==> src/rtl/cen_mean_sub_if.sv <==
// Sample-in, accumulator and centered-out lines of the centering stage.
// The slave modport is the stage's own view of these lines; master is the environment's view.
interface cen_mean_sub_if #(
  parameter int DW = 16,
  parameter int SW = 21
);
  logic                 start;
  logic                 in_valid;
  logic                 in_ready;
  logic signed [DW-1:0] x1_in, x2_in, x3_in, x4_in;
  logic                 adder_en;
  logic signed [DW-1:0] adder_x1, adder_x2, adder_x3, adder_x4;
  logic signed [SW-1:0] adder_sum1, adder_sum2, adder_sum3, adder_sum4;
  logic                 out_valid;
  logic                 out_ready;
  logic signed [DW-1:0] c1_out, c2_out, c3_out, c4_out;
  logic                 busy;
  logic                 done;

  modport slave (
    input  start, in_valid, x1_in, x2_in, x3_in, x4_in,
    input  adder_sum1, adder_sum2, adder_sum3, adder_sum4, out_ready,
    output in_ready, adder_en, adder_x1, adder_x2, adder_x3, adder_x4,
    output out_valid, c1_out, c2_out, c3_out, c4_out, busy, done
  );

  modport master (
    output start, in_valid, x1_in, x2_in, x3_in, x4_in,
    output adder_sum1, adder_sum2, adder_sum3, adder_sum4, out_ready,
    input  in_ready, adder_en, adder_x1, adder_x2, adder_x3, adder_x4,
    input  out_valid, c1_out, c2_out, c3_out, c4_out, busy, done
  );
endinterface

==> src/rtl/cen_mean_sub.sv <==
// Frame collector and mean-removal stage: feeds an external accumulator while buffering
// a frame, then replays the frame minus the rounded per-channel mean, saturated to DW.
module cen_mean_sub #(
  parameter int DW    = 16,
  parameter int LOG2N = 5,
  parameter int SW    = DW + LOG2N
) (
  input logic           clk,
  input logic           rst_n,
  cen_mean_sub_if.slave bus
);
  localparam int N = 1 << LOG2N;
  localparam logic signed [SW:0]   HALF    = (SW+1)'(N / 2);
  localparam logic signed [DW-1:0] SAT_MAX = {1'b0, {(DW-1){1'b1}}};
  localparam logic signed [DW-1:0] SAT_MIN = {1'b1, {(DW-1){1'b0}}};

  typedef enum logic [1:0] {IDLE, COLLECT, MEAN, DRAIN} state_e;

  state_e               state_q, state_d;
  logic [LOG2N-1:0]     wr_ptr_q;
  logic [LOG2N:0]       rd_ptr_q;
  logic                 adder_en_q;
  logic                 out_valid_q;
  logic signed [DW-1:0] mean_q [4];
  logic signed [DW-1:0] c_q    [4];
  logic [4*DW-1:0]      buf_mem [N];

  logic signed [DW-1:0] x_in    [4];
  logic signed [SW-1:0] sum_in  [4];
  logic signed [DW-1:0] buf_x   [4];
  logic signed [SW:0]   rounded [4];
  logic signed [DW:0]   diff    [4];
  logic signed [DW-1:0] mean_d  [4];
  logic signed [DW-1:0] c_d     [4];
  logic [4*DW-1:0]      rd_word;
  logic                 accept, load, last_hs;

  assign x_in   = '{bus.x1_in, bus.x2_in, bus.x3_in, bus.x4_in};
  assign sum_in = '{bus.adder_sum1, bus.adder_sum2, bus.adder_sum3, bus.adder_sum4};

  assign accept  = (state_q == COLLECT) && bus.in_valid;
  assign load    = (state_q == DRAIN) && (!out_valid_q || bus.out_ready)
                   && (rd_ptr_q < (LOG2N+1)'(N));
  // rd_ptr reaching N means every sample is loaded; the handshake now is the frame's last.
  assign last_hs = (state_q == DRAIN) && out_valid_q && bus.out_ready
                   && (rd_ptr_q == (LOG2N+1)'(N));
  assign rd_word = buf_mem[rd_ptr_q[LOG2N-1:0]];

  // NOTE: every variable is assigned on every path of a combinational block, so no latch can form.
  always_comb begin
    state_d = state_q;
    case (state_q)
      IDLE:    if (bus.start) state_d = COLLECT;
      COLLECT: if (accept && wr_ptr_q == LOG2N'(N - 1)) state_d = MEAN;
      MEAN:    state_d = DRAIN;
      DRAIN:   if (last_hs) state_d = IDLE;
      default: state_d = IDLE;
    endcase
  end

  always_comb begin
    for (int k = 0; k < 4; k++) begin
      buf_x[k]   = rd_word[k*DW +: DW];
      rounded[k] = $signed({sum_in[k][SW-1], sum_in[k]}) + HALF;
      mean_d[k]  = DW'(rounded[k] >>> LOG2N);
      diff[k]    = $signed({buf_x[k][DW-1], buf_x[k]}) - $signed({mean_q[k][DW-1], mean_q[k]});
      if (diff[k][DW] != diff[k][DW-1]) c_d[k] = diff[k][DW] ? SAT_MIN : SAT_MAX;
      else                              c_d[k] = diff[k][DW-1:0];
    end
  end

  // NOTE: sequential state uses non-blocking assignments so every register samples pre-edge values.
  always_ff @(posedge clk or negedge rst_n) begin
    if (!rst_n) begin
      state_q     <= IDLE;
      wr_ptr_q    <= '0;
      rd_ptr_q    <= '0;
      adder_en_q  <= 1'b0;
      out_valid_q <= 1'b0;
      for (int k = 0; k < 4; k++) begin
        mean_q[k] <= '0;
        c_q[k]    <= '0;
      end
    end else begin
      state_q    <= state_d;
      adder_en_q <= (state_d == COLLECT) || (state_d == MEAN);
      if (state_q == IDLE && bus.start) begin
        wr_ptr_q <= '0;
        rd_ptr_q <= '0;
      end
      if (accept) wr_ptr_q <= wr_ptr_q + 1'b1;
      if (state_q == MEAN) mean_q <= mean_d;
      if (load) begin
        c_q         <= c_d;
        rd_ptr_q    <= rd_ptr_q + 1'b1;
        out_valid_q <= 1'b1;
      end else if (out_valid_q && bus.out_ready) begin
        out_valid_q <= 1'b0;
      end
    end
  end

  // NOTE: the frame buffer has no reset; each entry is written before it is read back.
  always_ff @(posedge clk) begin
    if (accept) buf_mem[wr_ptr_q] <= {x_in[3], x_in[2], x_in[1], x_in[0]};
  end

  // Zero inputs on idle cycles keep the accumulator sums frozen.
  assign bus.adder_x1  = accept ? x_in[0] : '0;
  assign bus.adder_x2  = accept ? x_in[1] : '0;
  assign bus.adder_x3  = accept ? x_in[2] : '0;
  assign bus.adder_x4  = accept ? x_in[3] : '0;
  assign bus.adder_en  = adder_en_q;
  assign bus.in_ready  = (state_q == COLLECT);
  assign bus.busy      = (state_q != IDLE);
  assign bus.done      = last_hs;
  assign bus.out_valid = out_valid_q;
  assign bus.c1_out    = c_q[0];
  assign bus.c2_out    = c_q[1];
  assign bus.c3_out    = c_q[2];
  assign bus.c4_out    = c_q[3];
endmodule

==> src/flat_wrapper.sv <==
// flat-port wrapper written by rule: the top's interface ports become plain ports
module cen_mean_sub_flat 
#(
  parameter int DW    = 16,
  parameter int LOG2N = 5,
  parameter int SW    = DW + LOG2N
)
  (clk, rst_n, bus_start, bus_in_valid, bus_x1_in, bus_x2_in, bus_x3_in, bus_x4_in, bus_adder_sum1, bus_adder_sum2, bus_adder_sum3, bus_adder_sum4, bus_out_ready, bus_in_ready, bus_adder_en, bus_adder_x1, bus_adder_x2, bus_adder_x3, bus_adder_x4, bus_out_valid, bus_c1_out, bus_c2_out, bus_c3_out, bus_c4_out, bus_busy, bus_done);
  cen_mean_sub_if #(.DW(DW), .SW(SW)) bus_i ();
  input logic clk;
  input logic rst_n;
  input wire logic [$bits(bus_i.start)-1:0] bus_start;
  input wire logic [$bits(bus_i.in_valid)-1:0] bus_in_valid;
  input wire logic [$bits(bus_i.x1_in)-1:0] bus_x1_in;
  input wire logic [$bits(bus_i.x2_in)-1:0] bus_x2_in;
  input wire logic [$bits(bus_i.x3_in)-1:0] bus_x3_in;
  input wire logic [$bits(bus_i.x4_in)-1:0] bus_x4_in;
  input wire logic [$bits(bus_i.adder_sum1)-1:0] bus_adder_sum1;
  input wire logic [$bits(bus_i.adder_sum2)-1:0] bus_adder_sum2;
  input wire logic [$bits(bus_i.adder_sum3)-1:0] bus_adder_sum3;
  input wire logic [$bits(bus_i.adder_sum4)-1:0] bus_adder_sum4;
  input wire logic [$bits(bus_i.out_ready)-1:0] bus_out_ready;
  output wire logic [$bits(bus_i.in_ready)-1:0] bus_in_ready;
  output wire logic [$bits(bus_i.adder_en)-1:0] bus_adder_en;
  output wire logic [$bits(bus_i.adder_x1)-1:0] bus_adder_x1;
  output wire logic [$bits(bus_i.adder_x2)-1:0] bus_adder_x2;
  output wire logic [$bits(bus_i.adder_x3)-1:0] bus_adder_x3;
  output wire logic [$bits(bus_i.adder_x4)-1:0] bus_adder_x4;
  output wire logic [$bits(bus_i.out_valid)-1:0] bus_out_valid;
  output wire logic [$bits(bus_i.c1_out)-1:0] bus_c1_out;
  output wire logic [$bits(bus_i.c2_out)-1:0] bus_c2_out;
  output wire logic [$bits(bus_i.c3_out)-1:0] bus_c3_out;
  output wire logic [$bits(bus_i.c4_out)-1:0] bus_c4_out;
  output wire logic [$bits(bus_i.busy)-1:0] bus_busy;
  output wire logic [$bits(bus_i.done)-1:0] bus_done;
  assign bus_i.start = bus_start;
  assign bus_i.in_valid = bus_in_valid;
  assign bus_i.x1_in = bus_x1_in;
  assign bus_i.x2_in = bus_x2_in;
  assign bus_i.x3_in = bus_x3_in;
  assign bus_i.x4_in = bus_x4_in;
  assign bus_i.adder_sum1 = bus_adder_sum1;
  assign bus_i.adder_sum2 = bus_adder_sum2;
  assign bus_i.adder_sum3 = bus_adder_sum3;
  assign bus_i.adder_sum4 = bus_adder_sum4;
  assign bus_i.out_ready = bus_out_ready;
  assign bus_in_ready = bus_i.in_ready;
  assign bus_adder_en = bus_i.adder_en;
  assign bus_adder_x1 = bus_i.adder_x1;
  assign bus_adder_x2 = bus_i.adder_x2;
  assign bus_adder_x3 = bus_i.adder_x3;
  assign bus_adder_x4 = bus_i.adder_x4;
  assign bus_out_valid = bus_i.out_valid;
  assign bus_c1_out = bus_i.c1_out;
  assign bus_c2_out = bus_i.c2_out;
  assign bus_c3_out = bus_i.c3_out;
  assign bus_c4_out = bus_i.c4_out;
  assign bus_busy = bus_i.busy;
  assign bus_done = bus_i.done;
  cen_mean_sub #(.DW(DW), .LOG2N(LOG2N), .SW(SW)) u_core (.clk(clk), .rst_n(rst_n), .bus(bus_i));
endmodule
==> config.mk <==
export PLATFORM = asap7
export DESIGN_NAME = cen_mean_sub_flat
export DESIGN_NICKNAME = d
export VERILOG_FILES = /design/src/rtl/cen_mean_sub_if.sv /design/src/rtl/cen_mean_sub.sv /design/src/flat_wrapper.sv
export SDC_FILE = /design/constraint.sdc
export NUM_CORES = 2
export LEC_CHECK = 0
export ABC_CLOCK_PERIOD_IN_PS = 835
export BUFFER_PORTS_ARGS = -buffer_cell BUFx2_ASAP7_75t_R
export CAP_MARGIN = 25
export CORE_MARGIN = 2
export CORE_UTILIZATION = 45
export CORNER = TC
export DETAILED_ROUTE_END_ITERATION = 8
export GPL_TIMING_DRIVEN = 0
export PLACE_DENSITY = 0.6
export SKIP_CTS_REPAIR_TIMING = 1
export SYNTH_ARGS = -nofsm -noshare
export SYNTH_HDL_FRONTEND = slang
export SYNTH_SLANG_ARGS = --single-unit
export TNS_END_PERCENT = 10
==> constraint.sdc <==
# times in ps, capacitances in fF
create_clock -name clk -period 835 [get_ports clk]
set_clock_uncertainty 10 [all_clocks]
set_input_delay 83.5 -clock clk [delete_from_list [all_inputs] [get_ports clk]]
set_output_delay 83.5 -clock clk [all_outputs]
set_load 3 [all_outputs]
==> results.md <==
- Status: finished, violations left
- Failing checks: negative setup slack
- Type of the most critical hold path: in -> reg
- Final number of max-transition violations: 0
- CTS tree: built
- Buffers on Ports: between 200 and 300
- Overall Global Routing Usage: a little under a quarter
- Final wirelength: 77,600 um
- Final net count: 12.2k
- CTS Sinks: about 2.2k
- Final setup violation count: 47
- Crit path to: u_core.bus.c3_out[14]
- Sw frac: around 33%
- Via Count: about 130k
- Flop pwr share: 40.6%
- Clock Latency Late Sink: between 100 and 150 ps
- Crit path required time: about 950 ps
- PD cells: around 8900 nW/um2
- Part of the power in the clock network: 20.0%
- Root Driver: BUFx16f
- Mapped Avg Cell Area: between 0.1 and 0.15 um2
- CP Capture Type: flop
- CP most frequent cell: BUFx3
- Final worst-path cycle share: 107%
- Filler cell count: 16.7k
- DRC: 0
- Crit Path Max Fanout: 10
- Post-DR wirelength/cell: 6.06 um
- End-of-flow core utilization: 50.6%
- Critical Path AT: approximately 1000 ps
- Syn Inst Count: ~11k
- DP Area: roughly 1500 um2
- Antenna-violating nets left: 0
- Sequential area share after synthesis: between 40% and 50%
- Initial core utilization: between 40% and 50%
- R2r setup slk: -55 ps
- Commonest non-fill, non-tap cell in the layout: AO21x1
- Max incr delay on CP: 78 ps
- Final WS setup: -55.0 ps
- Worst r2r src: u_core.rd_ptr_q[0]
- Layout Cells excl Fill: 12.8k
- F_max: around 1.1 GHz
- Most common flop cell mapped by yosys: DFFHQNx1
- Seq cells post-synth: around 2.2k
- Worst Setup SP: u_core.rd_ptr_q[0]
- Worst-path clk slew: around 17 ps
- Starting DRC count in detailed routing: between 4k and 5k
- Max clock buf depth: 4
- Global route total overflow: 0
- WHS: 5.53 ps
- Int Power: 10,000 uW
- Power after layout: roughly 15,000 uW
- First-pass GRT wire length: 94,300 um
- Maximum VDD drop: between 0.003 and 0.004 V
- RR Endpoint: u_core.bus.c3_out[14]
- Comb power frac: approximately two fifths
- Antenna Cells: 0
- Site Rows: 212
- CTS H-tree lvls: 3
- CTS Buf Count: 124
- Unrepaired setup endpoints after global routing: true
- Inst Count DP: around 12k
- Max Cap Viol: 0
- Most frequent cells in the layout: AO21x1, DFFHQNx1, NOR2x1, BUFx2, AND2x2
- Post-Syn Area: about 1500 um2
- Core area: 3290 um2
- Static Leak: 1.58 uW
- Synth async-reset ratio: roughly 6.5%
- Vias in the first global route: around 100k
- Die area: around 3800 um2
- Slew HR: a little over two fifths
- Fin crit period: a little under 900 ps
- Fin area: between 1500 and 2000 um2
- Area Growth Syn to Fin: 11.7%
- Die Y: 61.5 um
- Critical path's slowest cell: FAx1
- Critical Path Source Type: flop
- Die width: a little over 60 um
- Hpwl dp: around 54,000 um
- Pin count of the biggest net entering global routing: 60
- Worst-margin pin slew: ~180 ps
- Crit Path Class: reg -> reg
- # IOs: 286
- DR vias/cell: about 10
- Crit-path cells: BUFx6f > BUFx6f > BUFx3 > BUFx4f > BUFx4f > BUFx3 > BUFx3 > BUFx3 > AO221x1 > AND3x1 > OR3x1 > OA211x2 > INVx1 > FAx1 > NAND2x1 > NAND2x1 > BUFx3 > OR4x1 > AND3x1
- Multi-input logic area: between 700 and 800 um2
- Yosys cell types: 49
- Net Switching: around 5000 uW
- Final Hold Fails: 0
- Seq. cell area: 651 um2
- Final GP Congestion: ~0.73
- R2r worst-path depth: 19
- Yosys warns: 1
- TritonRoute pass-1 iters: 6
- Share of cells above drive strength 1: about 29%
[power by group through the flow]
| stage | Clock (uW) | Sequential (uW) | Combinational [uW] |
|---|---|---|---|
| 6_report | 2970 | 6050 | 5870 |
| 5_1_grt | 3010 | 6090 | 5960 |
| 4_1_cts | 2910 | 6030 | 5490 |
| 3_5_place_dp | 0 | 6140 | 5470 |
| 3_3_place_gp | 0 | 6120 | 5420 |
| 2_1_floorplan | 0 | 6030 | 4460 |
[final cells by class]
type / instances / area share, %
Multi-Input combinational cell: 7650 / 45.1
Sequential cell: 2191 / 39.2
Buffer: 1086 / 6.28
Clock buffer: 199 / 3.98
Timing Repair Buffer: 682 / 3.25
Tap cell: 638 / 1.12
Inverter: 200 / 0.534
Tie cell: 143 / 0.376
Clock inverter: 25 / 0.162
[worst min-delay path by stage]
stage	endpoint	cells after the start	from	slack, ps
after detailed placement	u_core.bus.c1_out[2]	1	u_core.bus.c1_out[2]	49
final	u_core.buf_mem[0][21]	4	bus_x2_in[5]	6
after global routing	u_core.buf_mem[30][0]	3	bus_x1_in[0]	-0.4
after global placement	u_core.bus.c1_out[0]	1	u_core.bus.c1_out[0]	48
after CTS	u_core.bus.c4_out[10]	1	rst_n	-59
after floorplan	u_core.bus.c1_out[0]	1	u_core.bus.c1_out[0]	45
[worst max-delay path: cells and delay by family (launching register included)]
family	cells	cell delay, ps
flops	1	62
simple gates	6	178
fa+ha+maj	1	78
buf+inv	10	382
compound gates	2	91
[routing by layer]
| layer | wire length (um) | track usage (%) | vias to the layer above |
|---|---|---|---|
| M5 | 5770 | 10.2 | 379 |
| M6 | 473 | 0 | 30 |
| M1 | - | - | 39900 |
| M7 | 117 | 0 | - |
| M2 | 21600 | 44.1 | 73400 |
| M3 | 32900 | 42.0 | 17000 |
| M4 | 16800 | 18.3 | 2978 |
[synth_stat cells (all sizes together) (81+ instances only)]
cell          n  area [um2]
AO221       338        49.3
DFFHQN     2048         597
NAND2       274        24.0
AND3        220        19.2
OA211       185        21.6
OA21        286        29.2
AND2        650        56.9
DFFASRHQN   143        54.2
OR3          87        7.61
AOI21        95        11.1
AO21       2760         241
OR2          81        7.09
NOR2       1980         173
INV         200        8.78
BUF        1088        79.7
AO22         89        11.7
[logic make-up (layout without fill, tap and decap cells)]
| logic type | Yosys count | in the layout | share of synthesized area, % |
|---|---|---|---|
| buffers and inverters | 1288 | 2192 | 5.94 |
| adder cells (fa/ha/maj) | 41 | 41 | 0.400 |
| AND/OR/NAND/NOR | 3404 | 3404 | 20.3 |
| other | 1 | 143 | 0.00294 |
| flip-flops | 2191 | 2191 | 43.7 |
| AO/OA/AOI/OAI | 4098 | 4098 | 28.5 |
| XOR/XNOR | 107 | 107 | 1.15 |
[metrics by stage]
stage               TNS, ps  setup WS (ps)
finish                -1274          -55.0
global route           -719          -43.4
CTS                  -12782           -268
detailed placement   -12425           -264
global placement     -12500           -261
floorplan                 0           29.4
[flip-flops by register name (all words and copies together), names as in the netlist, 2 cells and up]
| name | flops |
|---|---|
| u_core.bus.c1_out | 16 |
| u_core.state_q | 2 |
| u_core.bus.c3_out | 16 |
| u_core.mean_q | 64 |
| u_core.bus.c2_out | 16 |
| u_core.wr_ptr_q | 5 |
| u_core.buf_mem | 2048 |
| u_core.bus.c4_out | 16 |
| u_core.rd_ptr_q | 6 |
Note: power is estimated with default switching activity, not from simulation.
